$ cat src/rtl/div_unit.sv
// Multi-cycle restoring radix-2 integer divider for MIPS DIV/DIVU in the EX stage.
// Quotient goes to LO, remainder to HI; the pipeline is stalled while the divide runs.
module div_unit #(
  parameter int WIDTH = 32
) (
  input  logic             clk,
  input  logic             rst,
  input  logic             div_start,
  input  logic             div_signed,
  input  logic [WIDTH-1:0] div_a,
  input  logic [WIDTH-1:0] div_b,
  input  logic             div_cancel,
  output logic             div_busy,
  output logic             div_done,
  output logic [WIDTH-1:0] div_quot,
  output logic [WIDTH-1:0] div_rem,
  output logic             stall_div
);

  localparam logic [1:0] IDLE = 2'd0;
  localparam logic [1:0] CALC = 2'd1;
  localparam logic [1:0] DONE = 2'd2;
  localparam int CW = (WIDTH > 1) ? $clog2(WIDTH) : 1;
  localparam logic [CW-1:0] CNT_LAST = CW'(WIDTH - 1);

  function automatic logic [WIDTH-1:0] magnitude(input logic [WIDTH-1:0] v, input logic sgn);
    return (sgn && v[WIDTH-1]) ? (~v + {{(WIDTH-1){1'b0}}, 1'b1}) : v;
  endfunction

  function automatic logic [WIDTH-1:0] negate_if(input logic [WIDTH-1:0] v, input logic neg);
    return neg ? (~v + {{(WIDTH-1){1'b0}}, 1'b1}) : v;
  endfunction

  logic [1:0]       state_r, state_nx_s;
  logic [CW-1:0]    cnt_r;
  logic [WIDTH-1:0] dvd_r, dvs_r, rem_r, a_orig_r;
  logic [WIDTH-1:0] quot_prev_r, rem_prev_r;
  logic             q_neg_r, r_neg_r, dz_r, done_r;

  logic             start_ok_s, last_s, q_bit_s;
  logic [WIDTH:0]   part_s, diff_s;
  logic [WIDTH-1:0] rem_next_s, quot_next_s, fin_quot_s, fin_rem_s;

  assign start_ok_s = (state_r == IDLE) && div_start && !div_cancel;
  assign last_s     = (state_r == CALC) && (cnt_r == CNT_LAST);
  assign stall_div  = start_ok_s || (state_r == CALC);
  assign div_busy   = (state_r == CALC);
  assign div_done   = done_r && !div_cancel;

  // One restoring step; the extra partial bit keeps divisors above 2^(WIDTH-1) exact.
  always_comb begin
    part_s      = {rem_r, dvd_r[WIDTH-1]};
    diff_s      = part_s - {1'b0, dvs_r};
    q_bit_s     = ~diff_s[WIDTH];
    rem_next_s  = q_bit_s ? diff_s[WIDTH-1:0] : part_s[WIDTH-1:0];
    quot_next_s = {dvd_r[WIDTH-2:0], q_bit_s};
  end

  // Sign correction and the fixed divide-by-zero result.
  always_comb begin
    if (dz_r) begin
      fin_quot_s = {WIDTH{1'b1}};
      fin_rem_s  = a_orig_r;
    end else begin
      fin_quot_s = negate_if(quot_next_s, q_neg_r);
      fin_rem_s  = negate_if(rem_next_s, r_neg_r);
    end
  end

  // Next-state logic; cancel always returns to IDLE.
  always_comb begin
    state_nx_s = state_r;
    case (state_r)
      IDLE:    state_nx_s = start_ok_s ? CALC : IDLE;
      CALC: begin
        if (div_cancel)  state_nx_s = IDLE;
        else if (last_s) state_nx_s = DONE;
        else             state_nx_s = CALC;
      end
      DONE:    state_nx_s = IDLE;
      default: state_nx_s = IDLE;
    endcase
  end

  // Datapath and result registers.
  always_ff @(posedge clk) begin
    if (rst) begin
      state_r     <= IDLE;
      cnt_r       <= {CW{1'b0}};
      dvd_r       <= {WIDTH{1'b0}};
      dvs_r       <= {WIDTH{1'b0}};
      rem_r       <= {WIDTH{1'b0}};
      a_orig_r    <= {WIDTH{1'b0}};
      quot_prev_r <= {WIDTH{1'b0}};
      rem_prev_r  <= {WIDTH{1'b0}};
      q_neg_r     <= 1'b0;
      r_neg_r     <= 1'b0;
      dz_r        <= 1'b0;
      done_r      <= 1'b0;
      div_quot    <= {WIDTH{1'b0}};
      div_rem     <= {WIDTH{1'b0}};
    end else begin
      state_r <= state_nx_s;
      done_r  <= 1'b0;
      case (state_r)
        IDLE: begin
          if (start_ok_s) begin
            dvd_r    <= magnitude(div_a, div_signed);
            dvs_r    <= magnitude(div_b, div_signed);
            rem_r    <= {WIDTH{1'b0}};
            a_orig_r <= div_a;
            q_neg_r  <= div_signed && (div_a[WIDTH-1] ^ div_b[WIDTH-1]);
            r_neg_r  <= div_signed && div_a[WIDTH-1];
            dz_r     <= (div_b == {WIDTH{1'b0}});
            cnt_r    <= {CW{1'b0}};
          end
        end
        CALC: begin
          if (!div_cancel) begin
            dvd_r <= quot_next_s;
            rem_r <= rem_next_s;
            cnt_r <= cnt_r + {{(CW-1){1'b0}}, 1'b1};
            if (last_s) begin
              quot_prev_r <= div_quot;
              rem_prev_r  <= div_rem;
              div_quot    <= fin_quot_s;
              div_rem     <= fin_rem_s;
              done_r      <= 1'b1;
            end
          end
        end
        DONE: begin
          // A flush during DONE withdraws the result just presented.
          if (div_cancel) begin
            div_quot <= quot_prev_r;
            div_rem  <= rem_prev_r;
          end
        end
        default: ;
      endcase
    end
  end

endmodule

$ cat config.mk
export PLATFORM = ihp-sg13g2
export DESIGN_NAME = div_unit
export DESIGN_NICKNAME = d
export VERILOG_FILES = /design/src/rtl/div_unit.sv
export SDC_FILE = /design/constraint.sdc
export NUM_CORES = 1
export LEC_CHECK = 0
export BUFFER_PORTS_ARGS = -buffer_cell sg13g2_buf_1
export CORE_AREA = 18 18 254 433
export CTS_CLUSTER_SIZE = 5
export DETAILED_ROUTE_END_ITERATION = 8
export DIE_AREA = 0 0 272 451
export PLACE_DENSITY_LB_ADDON = 0.2
export SLEW_MARGIN = 20
export SYNTH_ARGS = -nofsm -noshare
export SYNTH_HDL_FRONTEND = slang
export SYNTH_SLANG_ARGS = --single-unit
$ cat constraint.sdc
create_clock -name clk -period 3.4 [get_ports clk]
set_clock_uncertainty 0.1 [all_clocks]
set_input_delay 0 -clock clk [delete_from_list [all_inputs] [get_ports clk]]
set_output_delay 0 -clock clk [all_outputs]
set_load 0.01 [all_outputs]
==> results.toml, run 1 <==
[worst_setup_path]
max_stage_delay_ns = 0.29
crit_arrival_ns = 3.39
crit_type = "flip-flop to flip-flop"
critPathLaunchType = "flip-flop"
slowest_stage = "or4_1"
cp_max_fo = 8
end_kind = "flip-flop"
crit_required_ns = 3.45
cp_cell_sequence = "nor2b_2 -> o21ai_1 -> a221oi_1 -> buf_2 -> buf_2 -> o21ai_1 -> or4_1 -> mux2_2 -> buf_8 -> nand2_2 -> buf_8 -> and2_1 -> nor4_2 -> or4_1 -> or4_1 -> nor4_2 -> nand3b_1 -> buf_2 -> nor4_2 -> nor4_1 -> a221oi_1"

[synth]
yosys.area.top_type = "dfrbpq_1"
synth_comb_area_leader = "simple AND/OR/NAND/NOR gates"
synth-compound-area-share_pct = 16.0
synth_area_per_cell_sq_um = 13.6
ys_seq_area_share_pct = 38.9
synth-simple-area-share_pct = 26.9
synth_top_area_share_pct = 38.9
synth.area.mux_share_pct = 0.706
ys_ff_latch = 267
yosys-top-cells-area = "dfrbpq_1, nand2_1, nor2_1, a21oi_1, buf_1"
synth_cell_type_count = 40
synth-xor-area-share_pct = 7.59
yosysWarnings = 1
syn_area_sq_mm = 0.0337
syn_inst = 2470
synthFlopType = "dfrbpq_1"

[sta]
post-route-period-util_pct = 98.3
tightest_slew_ns = 0.515
setup_ws_ns = 0.0564
max_freq_ghz = 0.299
drv_slew = 0
drv_fanout = 0
finalHoldViolCount = 0
setup_viol = 0
rsz0062_at_grt = "true"
finalCriticalPeriod_ns = 3.34
max_slew_margin_pct = 79.4

[power_and_ir_drop]
seqPwrFrac_pct = 47.0
ir_worst_vdd_mv = 6.58
p_comb_share_pct = 10.1
p_leak_uw = 3.70
p_int_uw = 7520
switching_share_pct = 19.5
clockPowerShare_pct = 42.9
p_per_area_mw_per_mm2 = 229
power_switching_uw = 1830

[floorplan]
die_w_microns = 272
dieArea_sq_mm = 0.123
io_pins = 136
row_count = 109
coreArea_sq_mm = 0.0971
start_util_pct = 34.7
die_y_microns = 451
well_tap_count = 0

[clock_tree]
worstSkewPairLatency_ns = 0.30
ctsLongestPathBuffers = 3
cts_buffers = 63
cts_root_buf = "buf_16"
h-tree-depth = 3
path_clk_slew_ns = 0.02
cts_tree = "built"
cts.sinks = 267

[route]
drtIter0Drc = 1336
viasPerCell = 6.13
wire_per_inst_microns = 29.2
vias = 18748
drc_errors = 0
ant_nets = 0
dr.pass1.iters = 5
wirelength_microns = 89100

[global_route]
grt_use_total_pct = 9.37
grt_pass1_wl_microns = 132000
antenna_found_initial = 1
overflow = 0
grt_max_degree = 9
grt_pass1_vias = 17805

[place]
hpwl_microns = 72200
port_buffers = 135
dp.cells = 2884
gp_congestion = 0.507
dp_slack_ns = -0.0699

[cells_and_area]
nNetsFinal = 3126
layout-drive-gt1-share_pct = 5.79
num_antenna_cells = 0
area_growth_pct = 21.6
fillCellCount = 6143
fin_cells = 3058

[outcome]
status = "finished, final reports clean"

[worst_hold_path]
hold_class = "input port to flip-flop"

[job]
maxCapViolCount = 0
[through the flow]
stage	cell area, sq um	util [%]	TNS [ns]	hold slack (ns)	total power (uW)
global route	40900	42.1	-0.505	0.0644	9610
detailed placement	36200	37.3	-0.0728	0.110	5270
floorplan	35600	-	0	0.00576	5040
CTS	40500	41.7	0	0.0108	9350
global placement	36200	37.3	-0.0330	0.117	5270
finish	40900	42.1	0	0.0634	9360
[metal layers]
metal   routed length [microns]  global-route usage [%]  vias up  share of wire [%]
Metal5                       20                       0        -              0.022
Metal4                     4420                   0.251        2                5.0
Metal3                    32100                    12.0      629                 36
Metal2                    52600                    26.6     8769                 59
Metal1                        -                       -     9348                  -
[layout by cell type (no fill, tap or decap), types with 2 or more instances in the layout]
cell type      Yosys  layout
xnor2_1          109     109
buf_1            229     435
buf_8             12       4
nand4_1           29      29
nor2b_2            3       5
nor4_2             9      13
nor3_1            84      81
nor2_1           310     306
nand2_1          347     347
mux2_1            12      11
nor3_2             4       7
a21oi_1          246     244
and4_1             6       5
a21oi_2            1       3
tiehi              1     267
dfrbpq_1         267     260
nor4_1            33      29
a221oi_1          73      73
nand3b_1          13      13
nand3_1           48      48
dlygate4sd3_1      0      78
buf_2             48      44
nand2b_2           5       5
nor2_2             1       5
xor2_1            67      67
dfrbpq_2           0       7
mux2_2             1       2
or2_1             25      24
o21ai_1          155     155
nand2b_1          69      69
or3_1              5       5
and2_1            19      18
a22oi_1           39      39
a21o_1            19      19
buf_4             25      12
and3_1            11      11
or4_1             17      17
nor2b_1           34      32
buf_16             2      65
inv_1             90      90
[logic make-up (layout without fill, tap and decap cells)]
| group | count (synthesis) | count (layout) |
|---|---|---|
| buf+inv | 407 | 729 |
| xor+xnor | 176 | 176 |
| flops | 267 | 267 |
| compound gates | 533 | 533 |
| other cells | 1 | 267 |
| simple gates | 1073 | 1073 |
| mux | 13 | 13 |
[sequential cells by signal (all words and copies together), names as in the netlist]
signal and cells:
dz_r 1, div_quot 32, rem_r 32, done_r 1, cnt_r 5, div_rem 32
rem_prev_r 32, q_neg_r 1, state_r 2, a_orig_r 32, quot_prev_r 32, r_neg_r 1
dvd_r 32, dvs_r 32
[critical path, delay by kind of cell, from the launching register on]
| family | cells | cell delay [ns] |
|---|---|---|
| compound gates | 4 | 0.48 |
| flops | 1 | 0.22 |
| buf+inv | 5 | 0.56 |
| mux | 1 | 0.21 |
| simple gates | 11 | 1.64 |
[synth_stat cells, types with 29 or more instances]
cell type	number
buf_2	48
nand2b_1	69
nand3_1	48
a221oi_1	73
nand2_1	347
nand4_1	29
dfrbpq_1	267
nor3_1	84
xor2_1	67
a22oi_1	39
o21ai_1	155
nor2b_1	34
a21oi_1	246
nor2_1	310
xnor2_1	109
buf_1	229
nor4_1	33
inv_1	90
[power by group through the flow]
stage / Clock [uW] / Sequential [uW] / Combinational [uW]
finish: 4010 / 4400 / 940
global route: 4170 / 4410 / 1030
CTS: 4040 / 4400 / 912
detailed placement: 0 / 4430 / 841
global placement: 0 / 4430 / 836
floorplan: 0 / 4390 / 645
[what timing repair did]
| action | 4_1_cts | 5_1_grt |
|---|---|---|
| resized for setup | 4 | 37 |
| hold buffers | 78 | 0 |
| gates cloned | 0 | 0 |
| hold endpoints to repair | 99 | 0 |
| pin swaps | 5 | 49 |
| setup buffers | 2 | 31 |
| setup endpoints to repair | 5 | 47 |
[path summary, 6_finish.rpt]
check	endpoint	start	slack (ns)	depth (start not counted)
setup reg to reg	div_rem[30]	dvs_r[21]	0.06	21
hold reg to reg	div_rem[14]	div_rem[14]	0.20	2
hold / removal	dvd_r[26]	div_cancel	0.06	3
setup / recovery	div_rem[30]	dvs_r[21]	0.06	21
[final cells by class]
cell class                      instances  area [sq um]  share of cell area [%]
Multi-Input combinational cell       1795         17300                    42.4
Clock buffer                           66          2970                    7.26
Inverter                               91           497                    1.21
Tie cell                              267          1940                    4.74
Sequential cell                       267         13100                    32.0
Timing Repair Buffer                  572          5070                    12.4
Power figures use the tool's default switching activity.
==> run 2: changes to the inputs <==
- CTS_BUF_LIST: not set -> sg13g2_buf_4 sg13g2_buf_8
==> results.toml, run 2 (same netlist as run 1, synthesis figures left out) <==
[floorplan]
io_pins = 136
die_y_microns = 451
well_tap_count = 0
start_util_pct = 34.7
die_w_microns = 272
row_count = 109
dieArea_sq_mm = 0.123
coreArea_sq_mm = 0.0971

[cells_and_area]
fin_area_sq_mm = 0.0396
fillCellCount = 6270
nNetsFinal = 3133
final_cell_mix = "buf_1, nand2_1, nor2_1, tiehi, dfrbpq_1"
area_growth_pct = 17.5
layout-drive-gt1-share_pct = 5.48
final_common_cell = "buf_1"
num_antenna_cells = 0

[place]
dp_slack_ns = -0.0699
gp_congestion = 0.507
port_buffers = 135
hpwl_microns = 72200
dpl_cell_area_sq_mm = 0.0362

[power_and_ir_drop]
p_total_uw = 7740
p_leak_uw = 3.74
p_per_area_mw_per_mm2 = 196
ir_worst_vdd_mv = 8.97

[worst_setup_path]
cp_top_family = "simple AND/OR/NAND/NOR gates"
critPathLaunchType = "flip-flop"
slowest_stage = "or4_1"
crit_arrival_ns = 3.47
crit_type = "flip-flop to flip-flop"
cp_max_fo = 6
end_kind = "flip-flop"
cp_cell_sequence = "nor2b_2 -> o21ai_1 -> a221oi_1 -> buf_2 -> o21ai_1 -> or4_1 -> buf_1 -> a221oi_1 -> a22oi_1 -> or4_1 -> nor4_2 -> nand4_1 -> buf_2 -> or4_1 -> nor4_2 -> nand3b_1 -> buf_2 -> nor4_2 -> nor4_1 -> a221oi_1"
crit_buf_inv = 4
crit_required_ns = 3.47
max_stage_delay_ns = 0.26

[route]
wl_metal2_microns = 52100
drtIter0Drc = 1285
wl_metal4_microns = 4520
ant_nets = 0
viasPerCell = 6.07
vias = 18595
wirelength_microns = 88700
wl_metal3_microns = 32100
drc_errors = 0
wire_per_inst_microns = 28.9
routed.top_layer = "Metal5"
dr.pass1.iters = 5

[clock_tree]
cts_buffers = 63
worstSkewPairLatency_ns = 0.33
cts_root_buf = "buf_8"
cts_tree = "built"
path_clk_slew_ns = 0.03
h-tree-depth = 3
cts.sinks = 267
ctsLongestPathBuffers = 3

[sta]
holdWs_ns = 0.0653
post-route-period-util_pct = 100
setup_viol = 0
max_freq_ghz = 0.294
drv_fanout = 0
finalHoldViolCount = 0
drv_slew = 0
rsz0062_at_grt = "true"
max_slew_margin_pct = 79.0
finalCriticalPeriod_ns = 3.40
tightest_slew_ns = 0.526
setup_ws_ns = 0.000435

[worst_hold_path]
hold_class = "input port to flip-flop"

[global_route]
grt_max_degree = 9
antenna_found_initial = 1
overflow = 0
grt_use_total_pct = 9.36
grt_pass1_wl_microns = 132000
grt_pass1_vias = 17863

[outcome]
status = "finished, final reports clean"

[job]
maxCapViolCount = 0
[run 2: repair_timing]
item,4_1_cts,5_1_grt
hold endpoints to repair,100,0
cloned,0,0
setup buffers,3,31
setup endpoints to repair,7,45
pin swaps,5,42
hold buffers,83,0
resized for setup,4,24
[run 2: worst register-to-register path, stage delays in order, from the launching register on]
cell,delay [ns]
dfrbpq_2,0.20
nor2b_2,0.17
o21ai_1,0.10
a221oi_1,0.15
buf_2,0.13
o21ai_1,0.11
or4_1,0.26
buf_1,0.12
a221oi_1,0.16
a22oi_1,0.10
or4_1,0.23
nor4_2,0.14
nand4_1,0.22
buf_2,0.13
or4_1,0.22
nor4_2,0.17
nand3b_1,0.15
buf_2,0.12
nor4_2,0.09
nor4_1,0.07
a221oi_1,0.13
[run 2: stage by stage]
stage	utilization [%]	setup TNS, ns	instances
3_3_place_gp	37.3	-0.0330	2884
5_1_grt	40.7	-0.559	3065
2_1_floorplan	-	0	2736
4_1_cts	40.4	0	3036
3_5_place_dp	37.3	-0.0728	2884
6_report	40.7	0	3065
[run 2: cell type report]
cell class              instances  area, sq um  area share, %
inverters                      91          497           1.26
flip-flops and latches        267        13100           33.1
multi-input cells            1795        17300           43.8
clock buffers                  66         1560           3.94
tie cells                     267         1940           4.90
repair buffers                579         5140           13.0
[run 2: where the power goes]
| group | internal (uW) | switching [uW] |
|---|---|---|
| Clock | 1420 | 974 |
| Combinational | 391 | 557 |
| Sequential | 4340 | 51.6 |
[run 2: path summary, 6_finish.rpt]
| path | from | to | slack [ns] | depth (start not counted) |
|---|---|---|---|---|
| hold / removal | div_start | state_r[0] | 0.07 | 6 |
| setup reg to reg | dvs_r[21] | div_rem[30] | 0.0004 | 20 |
| hold reg to reg | div_rem[14] | div_rem[14] | 0.20 | 2 |
| setup / recovery | dvs_r[21] | div_rem[30] | 0.0004 | 20 |
[run 2: layer usage]
layer | global-route usage (%) | up-vias
Metal2 | 26.3 | 8633
Metal1 | - | 9379
Metal3 | 12.1 | 581
Metal5 | 0 | -
Metal4 | 0.475 | 2
==> run 3: changes to the inputs <==
- CORE_AREA: 18 18 254 433 -> 18 18 282 389
- DIE_AREA: 0 0 272 451 -> 0 0 300 407
- TNS_END_PERCENT: not set -> 20
==> results.toml, run 3 (same netlist as run 1, synthesis figures left out) <==
[outcome]
status = "finished, final reports clean"

[cells_and_area]
multi_input_area_sq_mm = 0.0174
fillCellCount = 6331
area_growth_pct = 16.9
final_cell_mix = "buf_1, nand2_1, nor2_1, tiehi, dfrbpq_1"
ff_latch_area_sq_mm = 0.0131
final_util_pct = 40.7
layout-drive-gt1-share_pct = 4.90
final_common_cell = "buf_1"
num_antenna_cells = 0
nNetsFinal = 3109

[route]
vias = 18053
drtIter0Drc = 1065
dr.pass1.iters = 5
wl_metal4_microns = 3940
wl_metal3_microns = 34800
wl_metal2_microns = 46800
viasPerCell = 5.94
ant_nets = 0
wire_per_inst_microns = 28.1
drc_errors = 0
wirelength_microns = 85500

[power_and_ir_drop]
p_per_area_mw_per_mm2 = 196
ir_worst_vdd_mv = 10.4
p_leak_uw = 3.70
p_total_uw = 7700

[sta]
post-route-period-util_pct = 98.7
max_freq_ghz = 0.298
rsz0062_at_grt = "true"
holdWs_ns = 0.0936
finalHoldViolCount = 0
drv_fanout = 0
finalCriticalPeriod_ns = 3.36
max_slew_margin_pct = 78.4
setup_ws_ns = 0.0442
setup_viol = 0
drv_slew = 0
tightest_slew_ns = 0.543

[clock_tree]
ctsLongestPathBuffers = 3
cts_tree = "built"
cts_root_buf = "buf_8"
worstSkewPairLatency_ns = 0.33
cts.sinks = 267
h-tree-depth = 3
cts_buffers = 63
path_clk_slew_ns = 0.03

[floorplan]
well_tap_count = 0
row_count = 97
coreArea_sq_mm = 0.0966
io_pins = 136
die_w_microns = 300
start_util_pct = 34.8
dieArea_sq_mm = 0.122
die_y_microns = 407

[global_route]
grt_max_degree = 9
antenna_found_initial = 0
grt_use_total_pct = 9.04
overflow = 0
grt_pass1_wl_microns = 129000
grt_pass1_vias = 17862

[worst_setup_path]
slowest_stage = "or4_1"
crit_type = "flip-flop to flip-flop"
end_kind = "flip-flop"
cp_cell_sequence = "xnor2_1 -> nand4_1 -> buf_2 -> nand3b_1 -> buf_1 -> a221oi_1 -> buf_2 -> buf_2 -> nor4_2 -> o21ai_1 -> a21oi_1 -> or4_1 -> nor4_2 -> buf_1 -> buf_2 -> nand4_1 -> or3_1 -> o21ai_1 -> xor2_1 -> o21ai_1 -> o21ai_1 -> o21ai_1"
critPathLaunchType = "flip-flop"
crit_arrival_ns = 3.43
crit_required_ns = 3.48
cp_max_fo = 4
crit_path_frequent_cell = "o21ai_1"
max_stage_delay_ns = 0.23

[worst_hold_path]
hold_class = "input port to flip-flop"

[job]
maxCapViolCount = 0

[place]
gp_congestion = 0.500
hpwl_microns = 69100
port_buffers = 135
dp_slack_ns = -0.0938
==> run 3: repair_timing <==
item	CTS	global route
pin swaps	1	46
endpoints found under the setup margin	21	49
gates resized for setup	2	41
setup buffers	3	26
hold buffers	82	0
hold endpoints to repair	98	0
==> run 3: path summary, 6_finish.rpt <==
path,slack [ns],cells after the start,end,start
setup / recovery,0.04,22,div_rem[16],rem_r[26]
hold / removal,0.09,6,state_r[0],div_start
setup reg to reg,0.04,22,div_rem[16],rem_r[26]
hold reg to reg,0.20,2,quot_prev_r[9],quot_prev_r[9]
==> run 3: per-layer routing <==
layer | track usage, % | vias to the layer above | share of wire [%]
Metal1 | - | 9311 | -
Metal5 | 0 | - | 0
Metal4 | 0.443 | 0 | 4.6
Metal2 | 23.5 | 8304 | 55
Metal3 | 13.2 | 438 | 41
==> run 3: where the power goes <==
group / switching (uW) / total (uW) / internal [uW]
Combinational: 538 / 923 / 384
Sequential: 52.1 / 4390 / 4340
Clock: 958 / 2380 / 1420
Total: 1550 / 7700 / 6150
==> run 3: final cells by class <==
| cell class | instances | share of cell area [%] |
|---|---|---|
| timing repair buffer | 555 | 12.5 |
| clock buffer | 66 | 3.96 |
| tie | 267 | 4.93 |
| multi-input combinational | 1795 | 44.1 |
| inverter | 91 | 1.26 |
| sequential | 267 | 33.3 |
==> run 3: stage by stage <==
stage | TNS, ns | cell area [sq um] | cells
floorplan | 0 | 35600 | 2736
CTS | 0 | 39000 | 3016
global placement | -0.00499 | 36000 | 2865
global route | -1.70 | 39300 | 3041
detailed placement | -0.310 | 36000 | 2865
finish | 0 | 39300 | 3041
==> run 3: critical path: cells and delay by family, from the launching register on <==
family,cells,cell delay [ns]
simple gates,7,1.15
compound gates,7,0.89
buf+inv,6,0.68
xor+xnor,2,0.21
flops,1,0.19
